--- src/rtl/change_dispenser.sv ---
// change_dispenser: greedy coin change payout controller.
//
// Pays out change_in using four coin denominations (DENOM0 is the largest,
// DENOM3 the smallest). It ejects one coin at a time and waits for the
// hopper to acknowledge each coin. Every denomination has its own coin
// count, which load_inventory can refill. If the hopper stops
// acknowledging, the block latches into a sticky FAULT state that only
// reset clears.
//
// Ports:
//   clk            rising-edge clock
//   reset          synchronous, active-low reset
//   change_in      amount to pay, qualified by change_valid
//   change_valid   one-cycle start strobe (only accepted in IDLE)
//   hopper_ack     hopper confirms one coin ejected (only used in WAIT_ACK)
//   load_inventory refill strobe (only accepted in IDLE)
//   load_denom     refill target index, 0..3
//   load_count     new coin count for load_denom
//   coin_out_pulse one-cycle eject command
//   coin_out_sel   denomination index for the eject command
//   busy           high in every state except IDLE
//   done           one-cycle completion pulse
//   short_pay      valid with done; high if change was not fully paid
//   remaining      amount still owed
//   empty          bit i high when count i is zero
//   fault          hopper timeout, sticky until reset
module change_dispenser #(
  parameter logic [5:0] DENOM0      = 6'd10,
  parameter logic [5:0] DENOM1      = 6'd5,
  parameter logic [5:0] DENOM2      = 6'd2,
  parameter logic [5:0] DENOM3      = 6'd1,
  parameter logic [7:0] INIT_COUNT  = 8'd20,
  parameter logic [3:0] ACK_TIMEOUT = 4'd15
) (
  input  logic       clk,
  input  logic       reset,
  input  logic [5:0] change_in,
  input  logic       change_valid,
  input  logic       hopper_ack,
  input  logic       load_inventory,
  input  logic [1:0] load_denom,
  input  logic [7:0] load_count,
  output logic       coin_out_pulse,
  output logic [1:0] coin_out_sel,
  output logic       busy,
  output logic       done,
  output logic       short_pay,
  output logic [5:0] remaining,
  output logic [3:0] empty,
  output logic       fault
);

  typedef enum logic [2:0] {
    IDLE, SELECT, EJECT, WAIT_ACK, DONE, FAULT
  } state_t;

  state_t      state, state_next;
  logic [7:0]  count [4];
  logic [5:0]  denom [4];
  logic [5:0]  rem;
  logic [1:0]  sel;
  logic [3:0]  tcount;
  logic        found;
  logic [1:0]  pick;

  always_comb begin
    denom[0] = DENOM0;
    denom[1] = DENOM1;
    denom[2] = DENOM2;
    denom[3] = DENOM3;
  end

  // Greedy choice: the lowest index that still fits and still has coins.
  always_comb begin
    found = 1'b0;
    pick  = '0;
    for (int unsigned i = 0; i < 4; i++) begin
      if (!found && denom[i] <= rem && count[i] != '0) begin
        found = 1'b1;
        pick  = 2'(i);
      end
    end
  end

  always_ff @(posedge clk) begin
    if (!reset) state <= IDLE;
    else        state <= state_next;
  end

  always_comb begin
    state_next = state;
    case (state)
      IDLE:     if (change_valid) state_next = SELECT;
      SELECT:   state_next = (rem != '0 && found) ? EJECT : DONE;
      EJECT:    state_next = WAIT_ACK;
      // An ack that arrives on the final timeout cycle still counts.
      WAIT_ACK: if (hopper_ack)                        state_next = SELECT;
                else if (tcount == ACK_TIMEOUT - 4'd1) state_next = FAULT;
      DONE:     state_next = IDLE;
      FAULT:    state_next = FAULT;
      default:  state_next = IDLE;
    endcase
  end

  always_ff @(posedge clk) begin
    if (!reset) begin
      rem    <= '0;
      sel    <= '0;
      tcount <= '0;
      for (int unsigned i = 0; i < 4; i++) count[i] <= INIT_COUNT;
    end else begin
      case (state)
        IDLE: begin
          if (change_valid)   rem               <= change_in;
          if (load_inventory) count[load_denom] <= load_count;
        end
        SELECT:   if (rem != '0 && found) sel <= pick;
        EJECT:    tcount <= '0;
        WAIT_ACK: begin
          if (hopper_ack) begin
            rem <= rem - denom[sel];
            if (count[sel] != '0) count[sel] <= count[sel] - 8'd1;
          end else begin
            tcount <= tcount + 4'd1;
          end
        end
        default: ;
      endcase
    end
  end

  always_comb begin
    coin_out_pulse = (state == EJECT);
    coin_out_sel   = sel;
    busy           = (state != IDLE);
    done           = (state == DONE);
    short_pay      = (state == DONE) && (rem != '0);
    fault          = (state == FAULT);
    remaining      = rem;
    for (int unsigned i = 0; i < 4; i++) empty[i] = (count[i] == '0);
  end

endmodule

--- config.mk ---
export PLATFORM = ihp-sg13g2
export DESIGN_NAME = change_dispenser
export DESIGN_NICKNAME = d
export VERILOG_FILES = /design/src/rtl/change_dispenser.sv
export SDC_FILE = /design/constraint.sdc
export NUM_CORES = 1
export LEC_CHECK = 0
export BUFFER_PORTS_ARGS = -buffer_cell sg13g2_buf_2
export CAP_MARGIN = 20
export CELL_PAD_IN_SITES_DETAIL_PLACEMENT = 0
export CELL_PAD_IN_SITES_GLOBAL_PLACEMENT = 1
export CORE_ASPECT_RATIO = 0.5
export CORE_MARGIN = 30
export CORE_UTILIZATION = 51
export DETAILED_ROUTE_END_ITERATION = 16
export HOLD_SLACK_MARGIN = 0.03
export PLACE_DENSITY = 0.95
export SETUP_SLACK_MARGIN = 0.15
export SYNTH_ARGS = -nofsm -noshare
export SYNTH_HDL_FRONTEND = slang
export SYNTH_SLANG_ARGS = --single-unit
--- constraint.sdc ---
create_clock -name clk -period 2.37 [get_ports clk]
set_input_delay 0.3555 -clock clk [delete_from_list [all_inputs] [get_ports clk]]
set_output_delay 0.3555 -clock clk [all_outputs]
set_load 0.01 [all_outputs]
==> results.json, run 1 <==
{
  "start_kind": "register",
  "grt_pass1_vias": 2569,
  "cts_resized": 0,
  "fill_cells": 556,
  "core_um2": 10500,
  "drive_above_1_share_pct": 13.6,
  "crit_chain": "mux4_1 > nor4_2 > a21oi_2 > a22oi_1 > nand2b_1 > mux2_2",
  "slew-limit-headroom_pct": 85.5,
  "drv_cap": 0,
  "wl_metal3_um": 4500,
  "cts_hold_buf": 0,
  "gr-max-usage-layer": "Metal2",
  "drtIter0Drc": 161,
  "netlist_area_um2": 5530,
  "synth.distinct_cells": 34,
  "place.gp.congestion": 0.467,
  "cts-buffers-inserted": 9,
  "drv_fanout": 0,
  "start_util_pct": 52.5,
  "die_w_um": 207,
  "die_y_um": 134,
  "crit_arrival_ns": 2.11,
  "critPathKind": "reg -> reg",
  "metal2_usage_pct": 13.6,
  "crit_path_max_fanout": 8,
  "placed_cells": 410,
  "portBuffers": 37,
  "fin_ws_ns": 0.311,
  "instances_no_fill": 426,
  "wirelength_um": 10700,
  "ios": 38,
  "pre_cts_ws_ns": 0.335,
  "antenna_found_initial": 0,
  "cts_sinks": 49,
  "syn_avg_cell_area_um2": 16.9,
  "setup_viol": 0,
  "final_nets": 442,
  "h-tree-depth": 3,
  "cp_slowest_stage_delay_ns": 0.41,
  "gr-usage-metal4_pct": 0,
  "dp_hpwl_um": 8720,
  "drc": 0,
  "clockBufferDepth": 2,
  "critical-path-top-delay-family": "multiplexers",
  "clock-root-buffer": "buf_8",
  "placementRows": 19,
  "syn_inst": 327,
  "total_leakage_power_uw": 0.293,
  "avgViaCountPerCell": 6.01,
  "path_buf_inv": 0,
  "tns_ns": 0,
  "tightest_slew_ns": 0.364,
  "max_freq_mhz": 486,
  "dr.pass1.iters": 4,
  "min_period_ns": 2.06,
  "finalMaxSlewViolations": 0,
  "worstSetupEndpointType": "register",
  "worstSkewPairLatency_ns": 0.18,
  "dieArea_um2": 27700,
  "wl_metal4_um": 280,
  "peakVddDrop_mv": 3.09,
  "grt_overflow": 0,
  "vias": 2559,
  "cts_tree": "built",
  "tapCellCount": 0,
  "grt_util_all_layers_pct": 5.22,
  "yosysWarnings": 1,
  "metal2_length_um": 5920,
  "area_growth_pct": 15.0,
  "grt_pass1_wl_um": 16700,
  "synth-seq-cells": 49,
  "hold_path_class": "reg -> reg",
  "hold_viol_final": 0,
  "p_per_area_nw_per_um2": 304,
  "grt_start_max_net_pins": 9,
  "cts_setup_buffers": 0,
  "n_antenna_cell": 0,
  "ys_seq_area_share_pct": 43.4,
  "metal3_usage_pct": 7.91,
  "grt_setup_unrepaired": "no",
  "ant_nets": 0,
  "finalCritPeriodShare_pct": 86.9,
  "wire_per_inst_um": 25.1,
  "cts.clk_slew.worst_paths_ns": 0.03,
  "worstPathRequired_ns": 2.43,
  "postLayoutCoreUtil_pct": 60.3,
  "skew_ns": 0.00306,
  "status": "finished, final reports clean",
  "critPathSlowestCell": "dfrbpq_1"
}
[where the power goes]
group	internal, µW	total (µW)	switching (µW)
sequential	1150	1180	32.4
clock	288	504	216
combinational	117	249	132
total	1560	1940	380
[logic make-up after synthesis]
logic type / Yosys count / share of synthesized area [%]
mux: 42 / 16.9
other cells: 1 / 0.131
compound gates: 68 / 12.1
simple gates: 129 / 21.1
xor+xnor: 3 / 0.787
flops: 49 / 43.4
buf+inv: 35 / 5.61
[cell usage after synthesis]
library cell,count,area share (%)
a21o_1,4,0.92
a21oi_1,16,2.6
a21oi_2,1,0.26
a221oi_1,2,0.52
a22oi_1,13,2.5
and2_1,30,4.9
and3_1,2,0.46
buf_1,10,1.3
buf_16,1,0.82
buf_2,2,0.33
buf_8,3,1.3
dfrbpq_1,49,43
inv_1,19,1.9
mux2_1,26,8.5
mux2_2,8,2.9
mux4_1,8,5.5
nand2_1,22,2.9
nand2b_1,9,1.5
nand2b_2,1,0.26
nand3_1,5,0.82
nand3b_1,2,0.46
nand4_1,4,0.79
nor2_1,21,2.8
nor2b_1,5,0.82
nor3_1,10,1.6
nor4_1,11,2.2
nor4_2,1,0.39
o21ai_1,32,5.2
or2_1,3,0.49
or2_2,1,0.20
or4_1,2,0.52
tiehi,1,0.13
xnor2_1,2,0.52
xor2_1,1,0.26
[worst paths after layout]
check,startpoint,cells after the start,endpoint,slack (ns)
min,count[3][4]$_DFFE_PP_,1,count[3][4]$_DFFE_PP_,0.34
max reg2reg,register,6,count[2][2]$_SDFFCE_PN1P_,0.31
min reg2reg,count[3][4]$_DFFE_PP_,1,count[3][4]$_DFFE_PP_,0.34
max,register,6,count[2][2]$_SDFFCE_PN1P_,0.31
[metal layers]
layer   up-vias  part of all wire (%)
Metal1     1358                     -
Metal2     1135                    55
Metal3       66                    42
Metal4        0                   2.6
Metal5        -                     0
[worst register-to-register path, delay by kind of cell, from the launching register on]
kind	cells	stage delay (ns)
AOI/OAI and AO/OA	2	0.30
DFF	1	0.41
muxes	2	0.63
and+or+nand+nor	2	0.61
[through the flow]
step | hold slack, ns | cell area, µm² | total power (µW)
2_1_floorplan | 0.308 | 5880 | 1370
3_3_place_gp | 0.329 | 6110 | 1440
3_5_place_dp | 0.332 | 6110 | 1440
4_1_cts | 0.341 | 6360 | 1940
5_1_grt | 0.351 | 6360 | 2000
6_report | 0.339 | 6360 | 1940
[sequential cells by signal (all words and copies together), names as in the netlist, named ones only]
name / cells
tcount: 4
coin_out_sel: 2
state: 3
count: 32
remaining: 6
[cell usage in the layout (no fill, tap or decap), types with 16 or more instances in the layout]
cell / netlist / routed
tiehi: 1 / 49
inv_1: 19 / 26
and2_1: 30 / 30
mux2_1: 26 / 26
o21ai_1: 32 / 32
dfrbpq_1: 49 / 49
a21oi_1: 16 / 16
buf_2: 2 / 37
nor2_1: 21 / 21
nand2_1: 22 / 22
[cell type report]
type                       instances  area, µm²  share of cell area, %
clock inverter                     7       38.1                  0.599
tie                               49        356                   5.59
inverter                          19        103                   1.63
multi-input combinational        242       2820                   44.3
sequential                        49       2400                   37.7
clock buffer                       9        212                   3.34
timing repair buffer              51        437                   6.87
Power figures use the tool's default switching activity.
==> run 2, diff against run 1 <==
--- a/config.mk
+++ b/config.mk
@@ -15,6 +15,7 @@
 export DETAILED_ROUTE_END_ITERATION = 16
 export HOLD_SLACK_MARGIN = 0.03
 export PLACE_DENSITY = 0.95
+export REMOVE_ABC_BUFFERS = 1
 export SETUP_SLACK_MARGIN = 0.15
 export SYNTH_ARGS = -nofsm -noshare
 export SYNTH_HDL_FRONTEND = slang
==> run 2 against run 1 <==
Net effect:
- sequential cell count unchanged
- clock-buffer cell count unchanged
- sequential share of layout area unchanged
- via count up 2.9%
- clock skew up 0.00067 ns
- non-clock buffer count unchanged
- cell count unchanged
- first-iteration DRC count up 1.2%
- power up 0.16%
- sequential power about the same
- critical path depth unchanged
==> results.json, run 2 (synthesis gave the netlist of run 1 again) <==
{
  "status": "finished, final reports clean",
  "grt_setup_unrepaired": "no",
  "reg2reg_to": "count[2][6]$_SDFFCE_PN0P_",
  "cts_tree": "built",
  "min_from": "count[3][5]$_DFFE_PP_",
  "final_nets": 442,
  "antenna_found_initial": 0,
  "drc": 0,
  "crit_arrival_ns": 2.14,
  "portBuffers": 37,
  "drv_cap": 0,
  "die_y_um": 134,
  "hold_path_class": "reg -> reg",
  "fin_ws_ns": 0.282,
  "n_antenna_cell": 0,
  "p_per_area_nw_per_um2": 305,
  "cts_setup_buffers": 0,
  "dr.pass1.iters": 4,
  "place.gp.congestion": 0.491,
  "pre_cts_ws_ns": 0.359,
  "tns_ns": 0,
  "rrSetupSlack_ns": 0.28,
  "drive_above_1_share_pct": 13.6,
  "wl_metal3_um": 4930,
  "cts.clk_slew.worst_paths_ns": 0.03,
  "cts_hold_buf": 0,
  "h-tree-depth": 3,
  "die_w_um": 207,
  "metal2_length_um": 5880,
  "ios": 38,
  "drtIter0Drc": 163,
  "max_freq_mhz": 479,
  "core_um2": 10500,
  "worstPathRequired_ns": 2.42,
  "drv_fanout": 0,
  "largest_reg_flops": 32,
  "placementRows": 19,
  "cts_sinks": 49,
  "reg2reg_depth": 6,
  "postPlaceCellArea_um2": 6110,
  "hold_viol_final": 0,
  "avgViaCountPerCell": 6.18,
  "ant_nets": 0,
  "peakVddDrop_mv": 3.93,
  "wire_per_inst_um": 26.5,
  "slew-limit-headroom_pct": 83.7,
  "clock-root-buffer": "buf_8",
  "grt_pass1_wl_um": 17400,
  "stdcell_area_um2": 6360,
  "wl_metal4_um": 501,
  "power_uw": 1940,
  "worstSkewPairLatency_ns": 0.18,
  "grt_start_max_net_pins": 9,
  "dieArea_um2": 27700,
  "cts-buffers-inserted": 9,
  "regMostFlops": "count",
  "wirelength_um": 11300,
  "grt_pass1_vias": 2667,
  "critPathKind": "reg -> reg",
  "grt_util_all_layers_pct": 5.50,
  "min_period_ns": 2.09,
  "cts_resized": 0,
  "start_kind": "register",
  "start_util_pct": 52.5,
  "worstSetupEndpointType": "register",
  "finalCritPeriodShare_pct": 88.1,
  "tapCellCount": 0,
  "clockBufferDepth": 2,
  "total_leakage_power_uw": 0.296,
  "area_growth_pct": 15.0,
  "skew_ns": 0.00373,
  "crit_path_max_fanout": 8,
  "holdPathStages": 1,
  "dp_hpwl_um": 8970,
  "finalMaxSlewViolations": 0,
  "final_cell_mix": "49 x dfrbpq_1, 49 x tiehi, 37 x buf_2",
  "whs_endpoint": "count[3][5]$_DFFE_PP_",
  "vias": 2633,
  "fill_cells": 545,
  "setup_viol": 0,
  "tightest_slew_ns": 0.408,
  "grt_overflow": 0
}
## run 2: final cells by class
type,count,area (µm²),area share [%]
clock buffers,9,212,3.34
clock inverters,7,38.1,0.599
inverters,19,103,1.63
multi-input cells,242,2820,44.3
flip-flops and latches,49,2400,37.7
tie cells,49,356,5.59
repair buffers,51,437,6.87
## run 2: worst max-delay path: stages, from the launching register on
cell,delay (ns)
dfrbpq_1,0.41
mux4_1,0.40
nor4_2,0.29
a21oi_2,0.17
a22oi_1,0.17
nand2b_1,0.31
mux2_2,0.22
## run 2: stage by stage
step / hold WS [ns] / cells / utilization, %
final: 0.341 / 426 / 60.3
after global routing: 0.356 / 426 / 60.3
after CTS: 0.345 / 426 / 60.3
after detailed placement: 0.333 / 410 / 57.9
after global placement: 0.331 / 410 / 57.9
after floorplan: 0.308 / 359 / -
## run 2: worst max-delay path by stage
stage / endpoint / slack (ns) / depth (start not counted)
after floorplan: count[2][6]$_SDFFCE_PN0P_ / 0.57 / 6
after global placement: count[2][6]$_SDFFCE_PN0P_ / 0.44 / 6
after detailed placement: count[2][6]$_SDFFCE_PN0P_ / 0.36 / 6
after CTS: count[2][6]$_SDFFCE_PN0P_ / 0.33 / 6
after global routing: count[2][2]$_SDFFCE_PN1P_ / 0.20 / 6
final: count[2][6]$_SDFFCE_PN0P_ / 0.28 / 6
## run 2: report_power, final
| group | switching, µW | total, µW | internal [µW] |
|---|---|---|---|
| clock network | 215 | 504 | 288 |
| registers | 33.1 | 1180 | 1150 |
| logic | 135 | 252 | 117 |
| total | 383 | 1940 | 1560 |
## run 2: metal layers
| layer | part of all wire, % | GRT usage (%) | up-vias |
|---|---|---|---|
| Metal4 | 4.4 | 0 | 0 |
| Metal1 | - | - | 1348 |
| Metal3 | 44 | 9.11 | 90 |
| Metal5 | 0 | 0 | - |
| Metal2 | 52 | 13.3 | 1195 |
==> run 3, diff against run 2 <==
--- a/config.mk
+++ b/config.mk
@@ -10,11 +10,11 @@
 export CELL_PAD_IN_SITES_DETAIL_PLACEMENT = 0
 export CELL_PAD_IN_SITES_GLOBAL_PLACEMENT = 1
 export CORE_ASPECT_RATIO = 0.5
-export CORE_MARGIN = 30
-export CORE_UTILIZATION = 51
+export CORE_MARGIN = 20
+export CORE_UTILIZATION = 48
 export DETAILED_ROUTE_END_ITERATION = 16
 export HOLD_SLACK_MARGIN = 0.03
-export PLACE_DENSITY = 0.95
+export PLACE_DENSITY = 0.94
 export REMOVE_ABC_BUFFERS = 1
 export SETUP_SLACK_MARGIN = 0.15
 export SYNTH_ARGS = -nofsm -noshare
==> constraint.sdc (replaced) <==
create_clock -name clk -period 2.4 [get_ports clk]
set_input_delay 0.36 -clock clk [delete_from_list [all_inputs] [get_ports clk]]
set_output_delay 0.36 -clock clk [all_outputs]
set_load 0.01 [all_outputs]
==> run 3 against run 2 <==
Net effect:
- cell count decreased by 0.23%
- clock skew about the same
- fmax decreased by 0.65%
- sequential cell count unchanged
- sequential share of layout area about the same
- global-route usage increased by 1.2 points
- critical path depth unchanged
- clock power about the same
- highest routed layer unchanged
==> results.json, run 3 (synthesis gave the netlist of run 1 again) <==
{
  "status": "finished, final reports clean",
  "start_kind": "register",
  "metal2_length_um": 5990,
  "p_sw_share_pct": 20.0,
  "tightest_slew_ns": 0.404,
  "hold_path_class": "reg -> reg",
  "regMostFlops": "count",
  "start_util_pct": 50.8,
  "comb_power_share_pct": 12.9,
  "n_antenna_cell": 0,
  "cts_resized": 0,
  "die_y_um": 116,
  "reg2reg_to": "count[2][0]$_SDFFCE_PN0P_",
  "p_int_uw": 1540,
  "rrSetupSlack_ns": 0.30,
  "drv_fanout": 0,
  "final_cell_mix": "49 x dfrbpq_1, 49 x tiehi, 37 x buf_2",
  "crit_arrival_ns": 2.15,
  "grt_pass1_wl_um": 17200,
  "tns_ns": 0,
  "cts_sinks": 49,
  "place.gp.congestion": 0.486,
  "dr.pass1.iters": 4,
  "drtIter0Drc": 183,
  "h-tree-depth": 3,
  "holdPathStages": 2,
  "cts.clk_slew.worst_paths_ns": 0.03,
  "cts_setup_buffers": 0,
  "avgViaCountPerCell": 6.27,
  "largest_reg_flops": 32,
  "min_from": "remaining[2]$_SDFFE_PN0P_",
  "wl_metal4_um": 343,
  "crit_path_max_fanout": 8,
  "power_frac_seq_pct": 60.8,
  "grt_start_max_net_pins": 9,
  "power_uw": 1920,
  "drv_cap": 0,
  "tapCellCount": 0,
  "ios": 38,
  "antenna_found_initial": 0,
  "finalCritPeriodShare_pct": 87.6,
  "dp_hpwl_um": 8810,
  "die_w_um": 192,
  "clockBufferDepth": 2,
  "wl_metal3_um": 4840,
  "drive_above_1_share_pct": 13.6,
  "finalMaxSlewViolations": 0,
  "grt_overflow": 0,
  "ant_nets": 0,
  "min_period_ns": 2.10,
  "cts_hold_buf": 0,
  "critPathKind": "reg -> reg",
  "grt_util_all_layers_pct": 6.71,
  "dieArea_um2": 22200,
  "core_um2": 10900,
  "portBuffers": 37,
  "hold_viol_final": 0,
  "worstSkewPairLatency_ns": 0.17,
  "clock_power_share_pct": 26.3,
  "vias": 2666,
  "grt_pass1_vias": 2580,
  "grt_setup_unrepaired": "no",
  "slew-limit-headroom_pct": 83.9,
  "clock-root-buffer": "buf_8",
  "cts_tree": "built",
  "area_growth_pct": 14.9,
  "whs_endpoint": "remaining[2]$_SDFFE_PN0P_",
  "p_per_area_nw_per_um2": 303,
  "final_nets": 441,
  "worstSetupEndpointType": "register",
  "cts-buffers-inserted": 9,
  "wire_per_inst_um": 26.3,
  "max_freq_mhz": 476,
  "skew_ns": 0.00383,
  "reg2reg_depth": 6,
  "placementRows": 19,
  "wirelength_um": 11200,
  "setup_viol": 0,
  "total_leakage_power_uw": 0.318,
  "p_switching_uw": 386,
  "peakVddDrop_mv": 1.71,
  "drc": 0,
  "worstPathRequired_ns": 2.45
}
## run 3: cell count changes in the layout (fill, tap and decap cells not counted)
cell / previous run / this run
buf_1: 14 / 13
## run 3: area by class of cell
| type | count | area, µm² |
|---|---|---|
| Clock buffer | 9 | 212 |
| Clock inverter | 7 | 38.1 |
| Fill cell | 578 | 4540 |
| Inverter | 19 | 103 |
| Multi-Input combinational cell | 242 | 2820 |
| Sequential cell | 49 | 2400 |
| Tie cell | 49 | 356 |
| Timing Repair Buffer | 50 | 430 |
## run 3: per-layer routing
metal | vias to the layer above | global-route usage (%) | share of wire, %
Metal1 | 1346 | - | -
Metal2 | 1228 | 17.2 | 54
Metal3 | 92 | 10.4 | 43
Metal4 | 0 | 0 | 3.1
Metal5 | - | 0 | 0
## run 3: worst max-delay path by stage
stage | to | slack (ns) | cells past startpoint
floorplan | count[2][6]$_SDFFCE_PN0P_ | 0.60 | 6
global placement | count[2][4]$_SDFFCE_PN1P_ | 0.47 | 6
detailed placement | count[2][0]$_SDFFCE_PN0P_ | 0.36 | 6
CTS | count[2][0]$_SDFFCE_PN0P_ | 0.35 | 6
global route | count[2][0]$_SDFFCE_PN0P_ | 0.18 | 6
finish | count[2][0]$_SDFFCE_PN0P_ | 0.30 | 6
## run 3: stage by stage
step | hold WS (ns) | instances | util [%] | cell area [µm²] | setup slack [ns]
after floorplan | 0.308 | 359 | - | 5680 | 0.596
after global routing | 0.369 | 425 | 58.3 | 6360 | 0.182
after CTS | 0.354 | 425 | 58.3 | 6360 | 0.351
after detailed placement | 0.340 | 409 | 56.0 | 6110 | 0.363
after global placement | 0.331 | 409 | 56.0 | 6110 | 0.475
final | 0.345 | 425 | 58.3 | 6360 | 0.298
## run 3: worst max-delay path, cell delays in order, from the launching register on
cell      delay [ns]
dfrbpq_1        0.41
mux4_1          0.40
nor4_2          0.30
a21oi_2         0.17
a22oi_1         0.15
nand2b_1        0.32
mux2_2          0.23
## run 3: power groups by stage
| stage | clock network (µW) | logic, µW | registers [µW] |
|---|---|---|---|
| 6_report | 506 | 249 | 1170 |
| 5_1_grt | 539 | 273 | 1170 |
| 4_1_cts | 508 | 246 | 1170 |
| 3_5_place_dp | 0 | 245 | 1180 |
| 3_3_place_gp | 0 | 240 | 1180 |
| 2_1_floorplan | 0 | 163 | 1180 |
